## src/rtl/tdc_meas_sequencer_if.sv

```systemverilog
// Signal bundle between the measurement sequencer and its host, TDC datapath and
// downstream consumer; the sequencer is the master side.
interface tdc_meas_sequencer_if #(
    parameter int CNT_W = 16
);
    logic             meas_req;
    logic             tdc_int;
    logic             rd_done;
    logic             res_done;
    logic [63:0]      res_data;
    logic             out_ready;
    logic             tdc_init;
    logic             start_o;
    logic             stop_o;
    logic             rd_req;
    logic             out_valid;
    logic [63:0]      out_data;
    logic             busy;
    logic             timeout_err;
    logic [2:0]       err_state;
    logic [CNT_W-1:0] meas_cnt;

    modport master (
        input  meas_req, tdc_int, rd_done, res_done, res_data, out_ready,
        output tdc_init, start_o, stop_o, rd_req, out_valid, out_data,
               busy, timeout_err, err_state, meas_cnt
    );

    modport slave (
        output meas_req, tdc_int, rd_done, res_done, res_data, out_ready,
        input  tdc_init, start_o, stop_o, rd_req, out_valid, out_data,
               busy, timeout_err, err_state, meas_cnt
    );
endinterface

```

## src/rtl/tdc_meas_sequencer.sv

```systemverilog
// Sequences one time-of-flight measurement: TDC init, start/stop phases with register
// reads, result capture and downstream handoff, guarded by a per-state watchdog.
module tdc_meas_sequencer #(
    parameter int unsigned TIMEOUT_CYC = 2_500_000,
    parameter int unsigned INIT_CYC    = 16,
    parameter int          CNT_W       = 16
) (
    input  logic                clk,
    input  logic                reset_n,
    tdc_meas_sequencer_if.master bus
);
    typedef enum logic [2:0] {
        IDLE    = 3'd0,
        INIT    = 3'd1,
        ST_WAIT = 3'd2,
        ST_RD   = 3'd3,
        SP_WAIT = 3'd4,
        SP_RD   = 3'd5,
        RESULT  = 3'd6,
        OUTPUT  = 3'd7
    } state_t;

    localparam logic [31:0] INIT_LAST = 32'(INIT_CYC - 1);
    localparam logic [31:0] WD_LAST   = 32'(TIMEOUT_CYC - 1);

    state_t           state;
    state_t           state_nxt;
    logic [31:0]      cyc_cnt;
    logic [63:0]      out_data_q;
    logic [2:0]       err_state_q;
    logic [CNT_W-1:0] meas_cnt_q;
    logic             waiting;
    logic             event_hit;
    logic             wd_expire;

    always_ff @(posedge clk or negedge reset_n) begin
        if (!reset_n) begin
            state   <= IDLE;
            cyc_cnt <= '0;
        end else begin
            state <= state_nxt;
            // One counter serves both the INIT pulse width and the watchdog.
            if (state_nxt != state) begin
                cyc_cnt <= '0;
            end else if (state != IDLE && state != OUTPUT) begin
                cyc_cnt <= cyc_cnt + 32'd1;
            end
        end
    end

    always_comb begin
        state_nxt = state;
        waiting   = 1'b0;
        event_hit = 1'b0;
        case (state)
            IDLE: begin
                if (bus.meas_req) state_nxt = INIT;
            end
            INIT: begin
                if (cyc_cnt == INIT_LAST) state_nxt = ST_WAIT;
            end
            ST_WAIT: begin
                waiting   = 1'b1;
                event_hit = bus.tdc_int;
                if (event_hit) state_nxt = ST_RD;
            end
            ST_RD: begin
                waiting   = 1'b1;
                event_hit = bus.rd_done;
                if (event_hit) state_nxt = SP_WAIT;
            end
            SP_WAIT: begin
                waiting   = 1'b1;
                event_hit = bus.tdc_int;
                if (event_hit) state_nxt = SP_RD;
            end
            SP_RD: begin
                waiting   = 1'b1;
                event_hit = bus.rd_done;
                if (event_hit) state_nxt = RESULT;
            end
            RESULT: begin
                waiting   = 1'b1;
                event_hit = bus.res_done;
                if (event_hit) state_nxt = OUTPUT;
            end
            OUTPUT: begin
                if (bus.out_ready) state_nxt = IDLE;
            end
        endcase
        // A qualifying event in the expiry cycle takes priority over the abort.
        wd_expire = waiting && !event_hit && (cyc_cnt == WD_LAST);
        if (wd_expire) state_nxt = IDLE;
    end

    always_ff @(posedge clk or negedge reset_n) begin
        if (!reset_n) begin
            out_data_q  <= '0;
            err_state_q <= '0;
            meas_cnt_q  <= '0;
        end else begin
            if (state == RESULT && bus.res_done) begin
                out_data_q <= bus.res_data;
            end
            if (state == IDLE && bus.meas_req) begin
                err_state_q <= 3'd0;
            end else if (wd_expire) begin
                err_state_q <= state;
            end
            if (state == OUTPUT && bus.out_ready) begin
                meas_cnt_q <= meas_cnt_q + 1'b1;
            end
        end
    end

    assign bus.tdc_init    = (state == INIT);
    assign bus.start_o     = (state == ST_WAIT) || (state == ST_RD);
    assign bus.stop_o      = (state == SP_WAIT) || (state == SP_RD);
    assign bus.rd_req      = ((state == ST_RD) || (state == SP_RD)) && (cyc_cnt == 32'd0);
    assign bus.out_valid   = (state == OUTPUT);
    assign bus.out_data    = out_data_q;
    assign bus.busy        = (state != IDLE);
    assign bus.timeout_err = wd_expire;
    assign bus.err_state   = err_state_q;
    assign bus.meas_cnt    = meas_cnt_q;
endmodule

```

## src/flat_wrapper.sv

```systemverilog
// flat-port wrapper written by rule: the top's interface ports become plain ports
module tdc_meas_sequencer_flat 
#(
    parameter int unsigned TIMEOUT_CYC = 2_500_000,
    parameter int unsigned INIT_CYC    = 16,
    parameter int          CNT_W       = 16
)
  (clk, reset_n, bus_meas_req, bus_tdc_int, bus_rd_done, bus_res_done, bus_res_data, bus_out_ready, bus_tdc_init, bus_start_o, bus_stop_o, bus_rd_req, bus_out_valid, bus_out_data, bus_busy, bus_timeout_err, bus_err_state, bus_meas_cnt);
  tdc_meas_sequencer_if #(.CNT_W(CNT_W)) bus_i ();
  input  logic clk;
  input  logic reset_n;
  input wire logic [$bits(bus_i.meas_req)-1:0] bus_meas_req;
  input wire logic [$bits(bus_i.tdc_int)-1:0] bus_tdc_int;
  input wire logic [$bits(bus_i.rd_done)-1:0] bus_rd_done;
  input wire logic [$bits(bus_i.res_done)-1:0] bus_res_done;
  input wire logic [$bits(bus_i.res_data)-1:0] bus_res_data;
  input wire logic [$bits(bus_i.out_ready)-1:0] bus_out_ready;
  output wire logic [$bits(bus_i.tdc_init)-1:0] bus_tdc_init;
  output wire logic [$bits(bus_i.start_o)-1:0] bus_start_o;
  output wire logic [$bits(bus_i.stop_o)-1:0] bus_stop_o;
  output wire logic [$bits(bus_i.rd_req)-1:0] bus_rd_req;
  output wire logic [$bits(bus_i.out_valid)-1:0] bus_out_valid;
  output wire logic [$bits(bus_i.out_data)-1:0] bus_out_data;
  output wire logic [$bits(bus_i.busy)-1:0] bus_busy;
  output wire logic [$bits(bus_i.timeout_err)-1:0] bus_timeout_err;
  output wire logic [$bits(bus_i.err_state)-1:0] bus_err_state;
  output wire logic [$bits(bus_i.meas_cnt)-1:0] bus_meas_cnt;
  assign bus_i.meas_req = bus_meas_req;
  assign bus_i.tdc_int = bus_tdc_int;
  assign bus_i.rd_done = bus_rd_done;
  assign bus_i.res_done = bus_res_done;
  assign bus_i.res_data = bus_res_data;
  assign bus_i.out_ready = bus_out_ready;
  assign bus_tdc_init = bus_i.tdc_init;
  assign bus_start_o = bus_i.start_o;
  assign bus_stop_o = bus_i.stop_o;
  assign bus_rd_req = bus_i.rd_req;
  assign bus_out_valid = bus_i.out_valid;
  assign bus_out_data = bus_i.out_data;
  assign bus_busy = bus_i.busy;
  assign bus_timeout_err = bus_i.timeout_err;
  assign bus_err_state = bus_i.err_state;
  assign bus_meas_cnt = bus_i.meas_cnt;
  tdc_meas_sequencer #(.TIMEOUT_CYC(TIMEOUT_CYC), .INIT_CYC(INIT_CYC), .CNT_W(CNT_W)) u_core (.clk(clk), .reset_n(reset_n), .bus(bus_i));
endmodule
```

## config.mk

```make
export PLATFORM = ihp-sg13g2
export DESIGN_NAME = tdc_meas_sequencer_flat
export DESIGN_NICKNAME = d
export VERILOG_FILES = /design/src/rtl/tdc_meas_sequencer_if.sv /design/src/rtl/tdc_meas_sequencer.sv /design/src/flat_wrapper.sv
export SDC_FILE = /design/constraint.sdc
export NUM_CORES = 1
export LEC_CHECK = 0
export BUFFER_PORTS_ARGS = -buffer_cell sg13g2_buf_2
export CAP_MARGIN = 20
export CORE_AREA = 20 20 160 176
export CTS_BUF_LIST = sg13g2_buf_16
export CTS_CLUSTER_SIZE = 5
export DETAILED_ROUTE_END_ITERATION = 16
export DIE_AREA = 0 0 180 196
export PLACE_DENSITY = 0.88
export SYNTH_ARGS = -nofsm -noshare
export SYNTH_HDL_FRONTEND = slang
export SYNTH_SLANG_ARGS = --single-unit
export TNS_END_PERCENT = 50
```

## constraint.sdc

```tcl
create_clock -name clk -period 1.4 [get_ports clk]
set_clock_uncertainty 0.2 [all_clocks]
set_input_delay 0.14 -clock clk [delete_from_list [all_inputs] [get_ports clk]]
set_output_delay 0.14 -clock clk [all_outputs]
set_load 0.03 [all_outputs]
```

## ihp-sg13g2_excerpts/config.mk

```make
# From ihp-sg13g2/config.mk (excerpt)
# The design's config.mk overrides what is set with ?=.
export DONT_USE_CELLS += \
sg13g2_lgcp_1 \
sg13g2_sighold \
sg13g2_slgcp_1 \
sg13g2_dfrbp_2
export IO_PLACER_V ?= Metal2
export IO_PLACER_H ?= Metal3
export CORE_MARGIN ?= 17.5
export PLACE_DENSITY ?= 0.65
export MIN_ROUTING_LAYER    ?= Metal2
export MAX_ROUTING_LAYER    ?= Metal5
```

## ihp-sg13g2_excerpts/tech.lef

```lef
# From ihp-sg13g2/lef/sg13g2_tech.lef (excerpt)
LAYER Metal2
  TYPE ROUTING ;
  DIRECTION VERTICAL ;
  PITCH 0.48 ;
  WIDTH 0.20 ;
END Metal2
LAYER Metal3
  TYPE ROUTING ;
  DIRECTION HORIZONTAL ;
  PITCH 0.42 ;
  WIDTH 0.20 ;
END Metal3
LAYER Metal4
  TYPE ROUTING ;
  DIRECTION VERTICAL ;
  PITCH 0.48 ;
  WIDTH 0.20 ;
END Metal4
LAYER Metal5
  TYPE ROUTING ;
  DIRECTION HORIZONTAL ;
  PITCH 0.42 ;
  WIDTH 0.20 ;
END Metal5
# From ihp-sg13g2/lef/sg13g2_stdcell.lef (excerpt)
SITE CoreSite
  CLASS CORE ;
  SIZE 0.48 BY 3.78 ;
END CoreSite
```

## ihp-sg13g2_excerpts/setRC.tcl

```tcl
# From ihp-sg13g2/setRC.tcl (excerpt)
# kohm/um and pF/um, for estimates until the routed wires are extracted.
set_layer_rc -layer Metal2 -resistance 2.53519E-03 -capacitance 1.69121E-04
set_layer_rc -layer Metal3 -resistance 1.54329E-03 -capacitance 1.82832E-04
set_layer_rc -layer Metal4 -resistance 6.31424E-04 -capacitance 1.66454E-04
set_layer_rc -layer Metal5 -resistance 6.84051E-04 -capacitance 8.57431E-05
set_wire_rc -signal -resistance 2.07259E-03 -capacitance 1.73072E-04
set_wire_rc -clock -resistance 2.48603E-03 -capacitance 1.44812E-04
```

## ihp-sg13g2_excerpts/cells.lib

```liberty
/* Parts of the Liberty data used for synthesis and timing (excerpt, values as in the source).
   Cells: for some kinds of gate, the type with the most instances after synthesis of run 1. It also
   covers part of the worst setup path after synthesis of run 1. Delay tables are given for some
   arcs of that path. Further tables are examples, with their first few index points only.
   Everything else is left out. */
/* ihp-sg13g2/lib/sg13g2_stdcell_typ_1p20V_25C.lib */
library (sg13g2_stdcell_typ_1p20V_25C) {
  delay_model : table_lookup;
  capacitive_load_unit (1,pf);
  leakage_power_unit : "1pW";
  time_unit : "1ns";
  voltage_unit : "1V";
  input_threshold_pct_fall : 50;
  input_threshold_pct_rise : 50;
  nom_temperature : 25;
  nom_voltage : 1.2;
  output_threshold_pct_fall : 50;
  output_threshold_pct_rise : 50;
  slew_lower_threshold_pct_fall : 20;
  slew_lower_threshold_pct_rise : 20;
  slew_upper_threshold_pct_fall : 80;
  slew_upper_threshold_pct_rise : 80;
  operating_conditions (sg13g2_stdcell_typ_1p20V_25C) {
    process : 1;
    temperature : 25;
    voltage : 1.2;
  }
  lu_table_template (TIMING_DELAY_7x7ds1) {
    variable_1 : input_net_transition;
    variable_2 : total_output_net_capacitance;
  }
  power_lut_template (passive_POWER_7x1ds1) {
    variable_1 : input_transition_time;
  }
  cell (sg13g2_dfrbpq_1) {
    area : 48.9888;
    cell_leakage_power : 510.516;
    pin (Q) {
      direction : "output";
      function : "IQ";
      max_capacitance : 0.3;
      timing () {
        related_pin : "CLK";
        timing_sense : non_unate;
        timing_type : rising_edge;
        cell_rise (TIMING_DELAY_7x7ds1) {
          index_1 ("0.0186, 0.0966, 0.174, 0.3294, 0.6408, 1.263, 2.5074");
          index_2 ("0.001, 0.0234, 0.039, 0.0648, 0.108, 0.18, 0.3");
          values ( \
            "0.156312, 0.221556, 0.264872, 0.336742, 0.456284, 0.655461, 0.98727", \
            "0.193883, 0.259702, 0.303134, 0.374646, 0.494267, 0.693571, 1.02603", \
            "0.219552, 0.28525, 0.328671, 0.400172, 0.519756, 0.718981, 1.05283", \
            "0.258003, 0.323679, 0.367198, 0.438686, 0.558207, 0.75734, 1.0894", \
            "0.313349, 0.378983, 0.422406, 0.494019, 0.613563, 0.812697, 1.14462", \
            "0.389671, 0.455303, 0.498808, 0.570266, 0.689911, 0.889149, 1.22102", \
            "0.492522, 0.55849, 0.601935, 0.673454, 0.793027, 0.992345, 1.32417" \
          );
        }
      }
    }
    pin (CLK) {
      direction : "input";
      capacitance : 0.00276968;
      rise_capacitance : 0.00296935;
      fall_capacitance : 0.00253673;
      internal_power () {
        rise_power (passive_POWER_7x1ds1) {
          index_1 ("0.0186, 0.0966");
          values ( \
            "0.0110468, 0.0106605" \
          );
        }
      }
    }
    pin (D) {
      direction : "input";
      capacitance : 0.00141962;
      rise_capacitance : 0.00140953;
      fall_capacitance : 0.00142972;
    }
    pin (RESET_B) {
      direction : "input";
      capacitance : 0.00508666;
      rise_capacitance : 0.00509659;
      fall_capacitance : 0.00507838;
    }
    ff (IQ,IQN) {
      clear : "RESET_B'";
      clocked_on : "CLK";
      next_state : "D";
    }
  }
  cell (sg13g2_mux2_1) {
    area : 18.144;
    cell_leakage_power : 246.339;
    pin (X) {
      direction : "output";
      function : "(!S*A0)+(S*A1)";
      max_capacitance : 0.3;
    }
    pin (A0) {
      direction : "input";
      capacitance : 0.00278055;
      rise_capacitance : 0.00282301;
      fall_capacitance : 0.00273808;
    }
    pin (A1) {
      direction : "input";
      capacitance : 0.00288461;
      rise_capacitance : 0.0029269;
      fall_capacitance : 0.00284232;
    }
    pin (S) {
      direction : "input";
      capacitance : 0.00505031;
      rise_capacitance : 0.00509659;
      fall_capacitance : 0.00500403;
    }
  }
  cell (sg13g2_nand4_1) {
    area : 10.8864;
    pin (Y) {
      direction : "output";
      function : "!(A*B*C*D)";
      max_capacitance : 0.3;
      timing () {
        related_pin : "D";
        timing_sense : negative_unate;
        timing_type : combinational;
        cell_fall (TIMING_DELAY_7x7ds1) {
          index_1 ("0.0186, 0.0966, 0.174, 0.3294, 0.6408, 1.263, 2.5074");
          index_2 ("0.001, 0.0234, 0.039, 0.0648, 0.108, 0.18, 0.3");
          values ( \
            "0.0829563, 0.26089, 0.383439, 0.585524, 0.924268, 1.4886, 2.429", \
            "0.108794, 0.289985, 0.412895, 0.615797, 0.954387, 1.51909, 2.45905", \
            "0.1265, 0.313436, 0.436884, 0.639755, 0.978807, 1.54337, 2.48389", \
            "0.15249, 0.354015, 0.480567, 0.684932, 1.02435, 1.58912, 2.53059", \
            "0.187634, 0.422377, 0.557601, 0.77073, 1.11463, 1.68012, 2.62139", \
            "0.228723, 0.531543, 0.685669, 0.918641, 1.28188, 1.86062, 2.80524", \
            "0.284925, 0.693449, 0.885356, 1.15815, 1.56272, 2.18255, 3.1595" \
          );
        }
      }
    }
    pin (A) {
      direction : "input";
      capacitance : 0.00287103;
      rise_capacitance : 0.00290247;
      fall_capacitance : 0.00283958;
    }
    pin (B) {
      direction : "input";
      capacitance : 0.00301034;
      rise_capacitance : 0.00310698;
      fall_capacitance : 0.00291369;
    }
    pin (C) {
      direction : "input";
      capacitance : 0.00302907;
      rise_capacitance : 0.00313842;
      fall_capacitance : 0.00291972;
    }
    pin (D) {
      direction : "input";
      capacitance : 0.00299934;
      rise_capacitance : 0.00312127;
      fall_capacitance : 0.00287742;
    }
  }
  cell (sg13g2_nor3_2) {
    area : 16.3296;
    cell_leakage_power : 185.71;
    pin (Y) {
      direction : "output";
      function : "!(A+B+C)";
      max_capacitance : 0.6;
    }
    pin (A) {
      direction : "input";
      capacitance : 0.00575969;
      rise_capacitance : 0.00569391;
      fall_capacitance : 0.00582547;
    }
    pin (B) {
      direction : "input";
      capacitance : 0.0057518;
      rise_capacitance : 0.00575015;
      fall_capacitance : 0.00575344;
    }
    pin (C) {
      direction : "input";
      capacitance : 0.00557185;
      rise_capacitance : 0.00574315;
      fall_capacitance : 0.00540054;
    }
  }
  cell (sg13g2_or2_1) {
    area : 9.072;
    pin (X) {
      direction : "output";
      function : "(A+B)";
      max_capacitance : 0.3;
      timing () {
        related_pin : "A";
        timing_sense : positive_unate;
        timing_type : combinational;
        cell_rise (TIMING_DELAY_7x7ds1) {
          index_1 ("0.0186, 0.0966, 0.174, 0.3294, 0.6408, 1.263, 2.5074");
          index_2 ("0.001, 0.0234, 0.039, 0.0648, 0.108, 0.18, 0.3");
          values ( \
            "0.0563667, 0.122341, 0.165774, 0.237463, 0.357008, 0.555979, 0.887581", \
            "0.0935304, 0.160028, 0.203514, 0.275138, 0.394738, 0.594669, 0.925671", \
            "0.117497, 0.184864, 0.228309, 0.299867, 0.419418, 0.618627, 0.95038", \
            "0.152188, 0.221451, 0.264793, 0.336617, 0.45612, 0.655116, 0.987167", \
            "0.198737, 0.275622, 0.318411, 0.389313, 0.508599, 0.707384, 1.03908", \
            "0.261431, 0.350174, 0.393657, 0.464476, 0.583084, 0.781821, 1.1128", \
            "0.339497, 0.449747, 0.495955, 0.566761, 0.686559, 0.884863, 1.21571" \
          );
        }
      }
    }
    pin (A) {
      direction : "input";
      capacitance : 0.00246875;
      rise_capacitance : 0.0024593;
      fall_capacitance : 0.00247819;
    }
    pin (B) {
      direction : "input";
      capacitance : 0.00229712;
      rise_capacitance : 0.00234896;
      fall_capacitance : 0.00224527;
    }
  }
  cell (sg13g2_xnor2_1) {
    area : 14.5152;
    cell_leakage_power : 194.767;
    pin (Y) {
      direction : "output";
      function : "!(A^B)";
      max_capacitance : 0.3;
    }
    pin (A) {
      direction : "input";
      capacitance : 0.00562179;
      rise_capacitance : 0.00565498;
      fall_capacitance : 0.0055886;
    }
    pin (B) {
      direction : "input";
      capacitance : 0.00508831;
      rise_capacitance : 0.00510961;
      fall_capacitance : 0.00506701;
    }
  }
}
```

Cells and area after synthesis of run 1, for the excerpt's cell types
instances and area
  cell                           number  total area (µm²)
  dfrbpq_1                       118     5780.7
  mux2_1                         71      1288.2
  xnor2_1                        32      464.5
  nor3_2                         22      359.3
  nand4_1                        17      185.1
  or2_1                          4       36.3
  types not in the excerpt (26)  185     1948.6
  all cells                      449     10062.5

Slew, load and delay along the worst setup path after synthesis of run 1
No wires, ideal clock.

launch
  path kind = flip-flop to output port
  clock arrival at the launching flip-flop = 0.0000 ns

arc by arc
  cell      arc     transitions  input transition (ns)  load capacitance (pF)  arc delay (ns)  output arrival (ns)
  dfrbpq_1  CLK->Q  rise->rise   0.0000                 0.0087                 0.1698          0.1698
  buf_8     A->X    rise->rise   0.0467                 0.0260                 0.0793          0.2491
  buf_4     A->X    rise->rise   0.0277                 0.0329                 0.1018          0.3509
  nor2b_1   B_N->Y  rise->rise   0.0497                 0.0356                 0.2870          0.6380
  or2_1     A->X    rise->rise   0.3060                 0.0031                 0.1535          0.7914
  nand4_1   D->Y    rise->fall   0.0338                 0.0027                 0.1019          0.8933
  nor4_1    D->Y    fall->rise   0.0933                 0.0300                 0.4430          1.3364

at the end point
  arrival time = 1.3364 ns
  required time = 1.0600 ns
  slack = -0.2764 ns

==> results of run 1 <==
per-stage QoR:
| step | area, sq um | setup WS, ns | hold slack, ns |
|---|---|---|---|
| after floorplan | 10100 | -0.105 | 0.0370 |
| after global placement | 12300 | -0.0346 | 0.0751 |
| after detailed placement | 12300 | -0.221 | 0.0844 |
| after CTS | 16500 | -0.247 | 0.0233 |
| after global routing | 17000 | -0.518 | 0.0813 |
| final | 17000 | -0.443 | 0.101 |
registers in the layout (all words and copies together) (netlist names):
signal	count
u_core.bus.err_state	3
u_core.bus.meas_cnt	16
u_core.bus.out_data	64
u_core.cyc_cnt	32
u_core.state	3
report_power, final:
group / switching, uW / internal (uW)
clock: 2020 / 5090
combinational: 2950 / 2380
sequential: 657 / 6040
total: 5630 / 13500
layout by cell type (no fill, tap or decap), types with 17 or more instances in the layout:
| cell | synthesis | routed |
|---|---|---|
| mux2_1 | 71 | 69 |
| buf_8 | 8 | 30 |
| dlygate4sd3_1 | 0 | 68 |
| dfrbpq_1 | 118 | 106 |
| xnor2_1 | 32 | 32 |
| inv_1 | 10 | 18 |
| buf_16 | 0 | 62 |
| buf_1 | 6 | 89 |
| nor3_2 | 22 | 40 |
| buf_2 | 15 | 180 |
| nand4_1 | 17 | 17 |
how the worst max path moves through the flow:
stage,slack (ns),startpoint,depth (start not counted),end
global placement,-0.03,u_core.state[0]$_DFF_PN0_,5,u_core.bus.out_data[5]$_DFFE_PN0P_
finish,-0.44,u_core.state[2]$_DFF_PN0_,10,u_core.cyc_cnt[23]$_DFFE_PN0P_
global route,-0.52,u_core.cyc_cnt[9]$_DFFE_PN0P_,7,bus_rd_req
detailed placement,-0.22,u_core.state[0]$_DFF_PN0_,6,u_core.bus.out_data[40]$_DFFE_PN0P_
CTS,-0.25,u_core.cyc_cnt[9]$_DFFE_PN0P_,7,bus_rd_req
floorplan,-0.10,u_core.state[1]$_DFF_PN0_,8,u_core.bus.meas_cnt[9]$_DFFE_PN0P_
repair_timing:
action | 4_1_cts | 5_1_grt
resized for setup | 77 | 61
setup endpoints to repair | 109 | 117
setup buffers | 18 | 32
endpoints found under the hold margin | 72 | 0
pin swaps | 52 | 26
gates cloned | 0 | 0
hold buffers | 68 | 0
worst max-delay path, cell delays in order (launching register included):
cell and delay [ns]:
dfrbpq_2 0.20, buf_8 0.09, buf_8 0.08, nand3_1 0.09, nand4_1 0.26, buf_8 0.16
buf_8 0.08, buf_8 0.08, nor3_2 0.17, xnor2_1 0.18, nor3_2 0.11
per-layer routing:
metal	global-route usage (%)	up-vias	part of all wire, %
Metal1	-	2504	-
Metal2	37.9	3253	45
Metal3	19.4	736	39
Metal4	2.66	45	15
Metal5	0	-	0.82
cells by family (layout without fill, tap and decap cells):
family,count (synthesis),after routing,share of synthesized area [%]
muxes,71,71,12.8
AOI/OAI and AO/OA,10,10,1.12
buffers and inverters,43,457,4.71
and+or+nand+nor,159,159,17.0
DFF,118,118,57.4
xor gates and xnor gates,48,48,6.92
area by class of cell:
| cell class | count | share of cell area, % |
|---|---|---|
| Sequential cell | 118 | 34.1 |
| Clock buffer | 49 | 13.0 |
| Inverter | 11 | 0.383 |
| Timing Repair Buffer | 387 | 28.1 |
| Multi-Input combinational cell | 288 | 24.1 |
| Clock inverter | 10 | 0.320 |
==> reports/qor.yml, run 1 <==
die:
  die_height_um: 196
  die-area_sq_um: 35300
  rows: 40
  tap_cells: 0
  die_x_um: 180
  coreArea_sq_um: 21100
  start_util_pct: 47.6
  num_io_pins: 161
finish:
  antenna_cells: 0
  area.sequential_sq_um: 5800
  final_cells: 863
  drive_gt1_share_pct: 42.3
  area_growth_pct: 69.3
  multi_input_area_sq_um: 4100
  final_nets: 926
  fillers: 534
  final_core_util_pct: 80.7
setup_path:
  r2r-end: "u_core.cyc_cnt[23]$_DFFE_PN0P_"
  rr_worst_depth: 10
  cp-end-kind: "register"
  critPathKind: "register to register"
  rrSetupSlack_ns: -0.44
  rr_startpoint: "u_core.state[2]$_DFF_PN0_"
  startpoint_type: "register"
  path_max_fanout: 6
  crit_required_ns: 1.35
  crit_arrival_ns: 1.80
placed_design:
  port-buffer-count: 160
  place_congestion: 0.621
  dp_hpwl_um: 17300
  place_inst: 690
power:
  power.total_uw: 19100
  leakage_uw: 0.502
  p_per_area_nw_per_um2: 1120
  ir_drop_mv: 22.1
worst_hold_path:
  worstHoldStart: "u_core.bus.meas_cnt[15]$_DFFE_PN0P_"
  whs_path_depth: 1
  hold-path-endpoint: "u_core.bus.meas_cnt[15]$_DFFE_PN0P_"
  worstHoldPathType: "register to register"
run_status:
  status: "complete, but fails checks"
  violations: "max-fanout violations, negative setup slack"
timing:
  hold_violations: 0
  finalMaxSlewViolations: 0
  tightest_slew_ns: 0.360
  rsz0062_at_grt: "true"
  finalCriticalPeriod_ns: 1.84
  setup_tns_ns: -24.59
  max_slew_margin_pct: 85.6
  fin_ws_ns: -0.443
  finalSetupViolations: 118
  finalCritPeriodShare_pct: 132
  drv_fanout: 1
  max_freq_mhz: 543
global_route:
  grt_first_pass_wirelength_um: 54400
  grt_pass1_vias: 5920
  grt-ovfl-total: 0
  antenna_found_initial: 0
  grt_max_degree: 17
  track_usage_pct: 14.3
synthesis:
  yosys-top-cells-area: "dfrbpq_1 57%, mux2_1 13%, xnor2_1 4.6%"
  ys_seq_elements: 118
  syn-instance-count: 449
  synth_area_leader_cell: "dfrbpq_1"
  syn_nets: 520
  avgSynthCellArea_sq_um: 22.4
  synth_top_flop_cell: "dfrbpq_1"
  syn_area_sq_um: 10100
  synth_top_area_share_pct: 57.4
  ys_types: 32
  ys_seq_area_share_pct: 57.4
  synth_most_common_cell: "dfrbpq_1"
  ys_warn_count: 1
  synth_common_cells: "118 x dfrbpq_1, 71 x mux2_1, 32 x xnor2_1"
routing:
  ant_nets: 0
  drc: 0
  wl_per_cell_um: 51.8
  dr.pass1.iters: 5
  route.metal4.wl_um: 6830
  wl_metal3_um: 17300
  vias: 6538
  drtIter0Drc: 1083
  metal2_length_um: 20300
  viasPerCell: 7.58
  wl_um: 44700
clock_tree:
  clockBufferDepth: 3
  cts_sinks: 118
  clock_latency_ns: 0.30
  tritoncts.num_buffers: 49
  cts_htree_levels: 5
  cts_tree: "done"
  cts_root_buf: "buf_16"
  path_clk_slew_ns: 0.02
flow_run:
  cap_violations: 0
No activity file was read; power rests on OpenSTA's default activity.
==> run 2, diff against run 1 <==
--- a/config.mk
+++ b/config.mk
@@ -13,6 +13,7 @@
 export DETAILED_ROUTE_END_ITERATION = 16
 export DIE_AREA = 0 0 180 196
 export PLACE_DENSITY = 0.88
+export SETUP_SLACK_MARGIN = 0.2
 export SYNTH_ARGS = -nofsm -noshare
 export SYNTH_HDL_FRONTEND = slang
 export SYNTH_SLANG_ARGS = --single-unit
==> reports/qor.yml, run 2 (synthesis gave the netlist of run 1 again) <==
die:
  num_io_pins: 161
  die-area_sq_um: 35300
  coreArea_sq_um: 21100
  die_height_um: 196
  tap_cells: 0
  start_util_pct: 47.6
  rows: 40
  die_x_um: 180
clock_tree:
  cts_sinks: 118
  cts_tree: "done"
  cts_htree_levels: 5
  tritoncts.num_buffers: 49
  path_clk_slew_ns: 0.02
  cts_root_buf: "buf_16"
  clockBufferDepth: 3
  clock_latency_ns: 0.30
global_route:
  track_usage_pct: 16.5
  grt-ovfl-total: 0
  antenna_found_initial: 0
  grt_first_pass_wirelength_um: 61400
  grt_max_degree: 17
  grt_pass1_vias: 6290
timing:
  hold_violations: 0
  setup_tns_ns: -36.24
  tightest_slew_ns: 0.357
  finalSetupViolations: 120
  drv_fanout: 1
  finalMaxSlewViolations: 0
  fin_ws_ns: -0.541
  finalCritPeriodShare_pct: 139
  max_freq_mhz: 515
  finalCriticalPeriod_ns: 1.94
  rsz0062_at_grt: "true"
  holdWs_ns: 0.111
  max_slew_margin_pct: 85.8
finish:
  final_cell_mix: "186 x buf_2, 111 x dfrbpq_1, 97 x buf_1"
  drive_gt1_share_pct: 42.4
  antenna_cells: 0
  fillers: 457
  area_growth_pct: 72.5
  final_nets: 947
  largest_reg_flops: 64
  mostFrequentLayoutCell: "buf_2"
setup_path:
  critPathKind: "register to register"
  rrSetupSlack_ns: -0.54
  crit_arrival_ns: 1.88
  cp-end-kind: "register"
  crit_top_cell: "buf_1"
  cp_slowest_cell: "dfrbpq_2"
  r2r-end: "u_core.cyc_cnt[30]$_DFFE_PN0P_"
  startpoint_type: "register"
  rr_startpoint: "u_core.state[1]$_DFF_PN0_"
  crit_start: "u_core.state[1]$_DFF_PN0_"
  path_cells: "buf_1, buf_1, nor3_2, inv_2, nand4_1, buf_4, buf_1, buf_2, nor4_2, xnor2_1, nor3_1"
  slowest_delay_ns: 0.23
  rr_worst_depth: 11
  crit_required_ns: 1.34
  path_max_fanout: 7
routing:
  dr.pass1.iters: 5
  wl_um: 50200
  drc: 0
  vias: 6977
  drtIter0Drc: 1145
  ant_nets: 0
  viasPerCell: 7.87
  wl_per_cell_um: 56.6
power:
  leakage_uw: 0.504
  ir_drop_mv: 12.2
  p_per_area_nw_per_um2: 1130
  power.total_uw: 19700
worst_hold_path:
  hold-path-endpoint: "u_core.bus.meas_cnt[10]$_DFFE_PN0P_"
  whs_path_depth: 1
  worstHoldStart: "u_core.bus.meas_cnt[10]$_DFFE_PN0P_"
  worstHoldPathType: "register to register"
run_status:
  violations: "max-fanout violations, negative setup slack"
  status: "complete, but fails checks"
flow_run:
  cap_violations: 0
placed_design:
  place_congestion: 0.642
  post-place-ws_ns: -0.143
  dp_hpwl_um: 17800
  port-buffer-count: 160
run 2: changes by cell type in the layout (fill, tap and decap cells not counted), sizes merged:
cell | previous run | this run
inv | 21 | 23
buf | 368 | 389
run 2: report_power, final:
part | internal, uW | switching [uW]
clock | 5090 | 2090
sequential | 6040 | 699
combinational | 2530 | 3240
run 2: worst max-delay path, delay by kind of cell (launching register included):
kind | cells | cell delay, ns
flip-flops | 1 | 0.23
XOR/XNOR | 1 | 0.12
AND/OR/NAND/NOR | 4 | 0.61
buffers and inverters | 6 | 0.62
run 2: through the flow:
| stage | std cells | area [sq um] | util (%) |
|---|---|---|---|
| CTS | 859 | 16800 | 79.5 |
| global route | 886 | 17400 | 82.2 |
| finish | 886 | 17400 | 82.2 |
| detailed placement | 680 | 12100 | 57.1 |
| global placement | 680 | 12100 | 57.1 |
| floorplan | 449 | 10200 | - |
run 2: timing repair:
action	CTS	global route
gates resized for setup	104	54
pin swaps	31	39
hold buffers	68	0
gates cloned	0	0
setup buffers	50	27
setup endpoints to repair	122	140
endpoints found under the hold margin	69	0
run 2: layer usage:
layer	track usage, %	wire, um	vias to the layer above
Metal1	-	-	2556
Metal2	40.7	20600	3446
Metal3	23.7	20100	890
Metal4	4.31	8890	85
Metal5	0	640	-
run 2: worst max path at each step:
| stage | to | cells after the start |
|---|---|---|
| floorplan | u_core.bus.meas_cnt[9]$_DFFE_PN0P_ | 8 |
| global placement | u_core.cyc_cnt[18]$_DFFE_PN0P_ | 7 |
| detailed placement | u_core.cyc_cnt[25]$_DFFE_PN0P_ | 9 |
| CTS | bus_rd_req | 7 |
| global route | u_core.cyc_cnt[30]$_DFFE_PN0P_ | 11 |
| finish | u_core.cyc_cnt[30]$_DFFE_PN0P_ | 11 |
run 2: layout make-up:
cell class | count | area, sq um | share of cell area, %
Clock inverter | 12 | 65.3 | 0.376
Clock buffer | 49 | 2220 | 12.8
Sequential cell | 118 | 5790 | 33.4
Inverter | 11 | 68.9 | 0.397
Timing Repair Buffer | 408 | 5100 | 29.4
Multi-Input combinational cell | 288 | 4110 | 23.7
==> run 3, diff against run 2 <==
--- a/config.mk
+++ b/config.mk
@@ -5,14 +5,15 @@
 export SDC_FILE = /design/constraint.sdc
 export NUM_CORES = 1
 export LEC_CHECK = 0
+export ABC_AREA = 1
 export BUFFER_PORTS_ARGS = -buffer_cell sg13g2_buf_2
 export CAP_MARGIN = 20
-export CORE_AREA = 20 20 160 176
-export CTS_BUF_LIST = sg13g2_buf_16
+export CORE_AREA = 20 20 155 171
+export CTS_BUF_LIST = sg13g2_buf_2
 export CTS_CLUSTER_SIZE = 5
 export DETAILED_ROUTE_END_ITERATION = 16
-export DIE_AREA = 0 0 180 196
-export PLACE_DENSITY = 0.88
+export DIE_AREA = 0 0 175 191
+export PLACE_DENSITY = 0.9
 export SETUP_SLACK_MARGIN = 0.2
 export SYNTH_ARGS = -nofsm -noshare
 export SYNTH_HDL_FRONTEND = slang
==> reports/qor.yml, run 3 <==
run_status:
  status: "complete, but fails checks"
  violations: "negative hold slack, max-fanout violations, negative setup slack"
synthesis:
  ys_warn_count: 1
  synth_most_common_cell: "dfrbpq_1"
  synth_top_area_share_pct: 60.5
  synth_common_cells: "118 x dfrbpq_1, 66 x nor2_1, 64 x mux2_1"
  avgSynthCellArea_sq_um: 19.4
  yosys-top-cells-area: "dfrbpq_1 61%, mux2_1 12%, nor2_1 5.0%"
  syn-instance-count: 492
  ys_types: 28
  synth_area_leader_cell: "dfrbpq_1"
  ys_seq_elements: 118
  syn_nets: 563
  synth_top_flop_cell: "dfrbpq_1"
  ys_seq_area_share_pct: 60.5
  syn_area_sq_um: 9550
global_route:
  grt_first_pass_wirelength_um: 45200
  antenna_found_initial: 0
  grt_max_degree: 17
  grt-ovfl-total: 0
  track_usage_pct: 12.1
  grt_pass1_vias: 5844
routing:
  route.metal4.wl_um: 6870
  wl_metal3_um: 14100
  viasPerCell: 6.80
  drc: 0
  wl_um: 40000
  ant_nets: 0
  wl_per_cell_um: 39.1
  metal2_length_um: 18900
  highest_layer: "Metal5"
  drtIter0Drc: 960
  vias: 6958
  dr.pass1.iters: 5
die:
  die_x_um: 175
  tap_cells: 0
  coreArea_sq_um: 19800
  die_height_um: 191
  die-area_sq_um: 33400
  start_util_pct: 48.2
  num_io_pins: 161
  rows: 39
setup_path:
  crit_arrival_ns: 2.36
  startpoint_type: "register"
  cp-end-kind: "register"
  endpoint: "u_core.cyc_cnt[31]$_DFFE_PN0P_"
  critPathKind: "register to register"
  rrSetupSlack_ns: -0.87
  path_max_fanout: 2
  rr_worst_depth: 16
  crit_required_ns: 1.49
  rr_startpoint: "u_core.cyc_cnt[2]$_DFFE_PN0P_"
  r2r-end: "u_core.cyc_cnt[31]$_DFFE_PN0P_"
  crit_start: "u_core.cyc_cnt[2]$_DFFE_PN0P_"
clock_tree:
  cts_root_buf: "buf_2"
  cts_tree: "done"
  tritoncts.num_buffers: 49
  cts_htree_levels: 5
  cts_hold_buf: 65
  clock_latency_ns: 0.45
  cts_sinks: 118
  clockBufferDepth: 3
  path_clk_slew_ns: 0.07
power:
  leakage_uw: 0.448
  power.total_uw: 14000
  ir_drop_mv: 19.9
  p_per_area_nw_per_um2: 878
placed_design:
  port-buffer-count: 160
  dp_hpwl_um: 17700
  placed_cell_area_sq_um: 12400
  place_congestion: 0.601
timing:
  max_slew_margin_pct: 88.6
  finalCriticalPeriod_ns: 2.27
  holdWs_ns: -0.0692
  setup_tns_ns: -35.03
  fin_ws_ns: -0.870
  finalCritPeriodShare_pct: 162
  finalSetupViolations: 114
  rsz0062_at_grt: "true"
  drv_fanout: 1
  max_freq_mhz: 441
  tightest_slew_ns: 0.287
  finalMaxSlewViolations: 0
  hold_violations: 3
finish:
  final_nets: 1084
  largest_reg_flops: 64
  multi_input_area_sq_um: 3820
  area_growth_pct: 66.7
  antenna_cells: 0
  area.sequential_sq_um: 5810
  final_cell_mix: "249 x buf_2, 172 x buf_1, 103 x dfrbpq_1"
  mostFrequentLayoutCell: "buf_2"
  fillers: 503
  design_area_sq_um: 15900
  drive_gt1_share_pct: 43.3
worst_hold_path:
  worstHoldPathType: "input pin to register"
  whs_path_depth: 5
flow_run:
  cap_violations: 0
[run 3: critical path: stages (launching register included)]
cell and delay, ns:
dfrbpq_2 0.21, nand2_2 0.08, nor2_2 0.08, nand3_1 0.17, buf_1 0.11, buf_2 0.09, nor2_2 0.08, nand4_1 0.16
nor2_2 0.12, nand2_2 0.07, inv_2 0.05, nand3_1 0.16, nor3_2 0.15, nand2_2 0.10, inv_1 0.09, nor2_1 0.06
nor3_1 0.13
[run 3: timing repair]
action | in CTS | in global routing
pin swaps | 27 | 34
setup endpoints to repair | 120 | 139
setup buffers | 58 | 30
cloned | 0 | 0
hold endpoints to repair | 94 | 6
resized for setup | 101 | 131
[run 3: cell families (layout without fill, tap and decap cells)]
group	after synthesis	after routing	synth area share [%]
compound gates	25	25	2.39
xor+xnor	16	16	2.43
buf+inv	63	594	4.56
flops	118	118	60.5
mux	64	64	12.2
simple gates	206	206	18.0
[run 3: metal layers]
metal	vias to the layer above	global-route usage, %
Metal5	-	0
Metal4	31	1.93
Metal3	799	15.0
Metal2	3376	34.1
Metal1	2752	-
[run 3: where the power goes]
part | total, uW | internal (uW) | switching [uW]
sequential | 6470 | 5930 | 534
combinational | 5640 | 2570 | 3080
clock | 1880 | 740 | 1140
total | 14000 | 9240 | 4750
[run 3: final cells by class]
type,count,share of cell area [%]
clock buffers,51,2.90
clock inverters,10,0.342
inverters,51,2.18
multi-input cells,311,24.0
flip-flops and latches,118,36.5
repair buffers,482,34.2
[run 3: worst min path at each step]
stage / slack [ns] / endpoint / startpoint
3_5_place_dp: 0.09 / u_core.bus.meas_cnt[9]$_DFFE_PN0P_ / u_core.bus.meas_cnt[9]$_DFFE_PN0P_
2_1_floorplan: 0.04 / u_core.bus.err_state[0]$_DFFE_PN0P_ / reset_n
6_report: -0.07 / u_core.bus.meas_cnt[0]$_DFFE_PN0P_ / bus_out_ready
3_3_place_gp: 0.07 / u_core.bus.meas_cnt[15]$_DFFE_PN0P_ / u_core.bus.meas_cnt[15]$_DFFE_PN0P_
5_1_grt: -0.10 / u_core.bus.meas_cnt[0]$_DFFE_PN0P_ / bus_out_ready
4_1_cts: -0.14 / u_core.bus.meas_cnt[0]$_DFFE_PN0P_ / bus_out_ready
[run 3: metrics by stage]
stage	util, %	worst slack, ns	hold slack (ns)	std cells
2_1_floorplan	-	-0.562	0.0370	492
3_3_place_gp	62.6	-0.308	0.0668	809
3_5_place_dp	62.6	-0.443	0.0912	809
4_1_cts	75.3	-0.375	-0.137	993
5_1_grt	80.4	-0.966	-0.102	1023
6_report	80.4	-0.870	-0.0692	1023
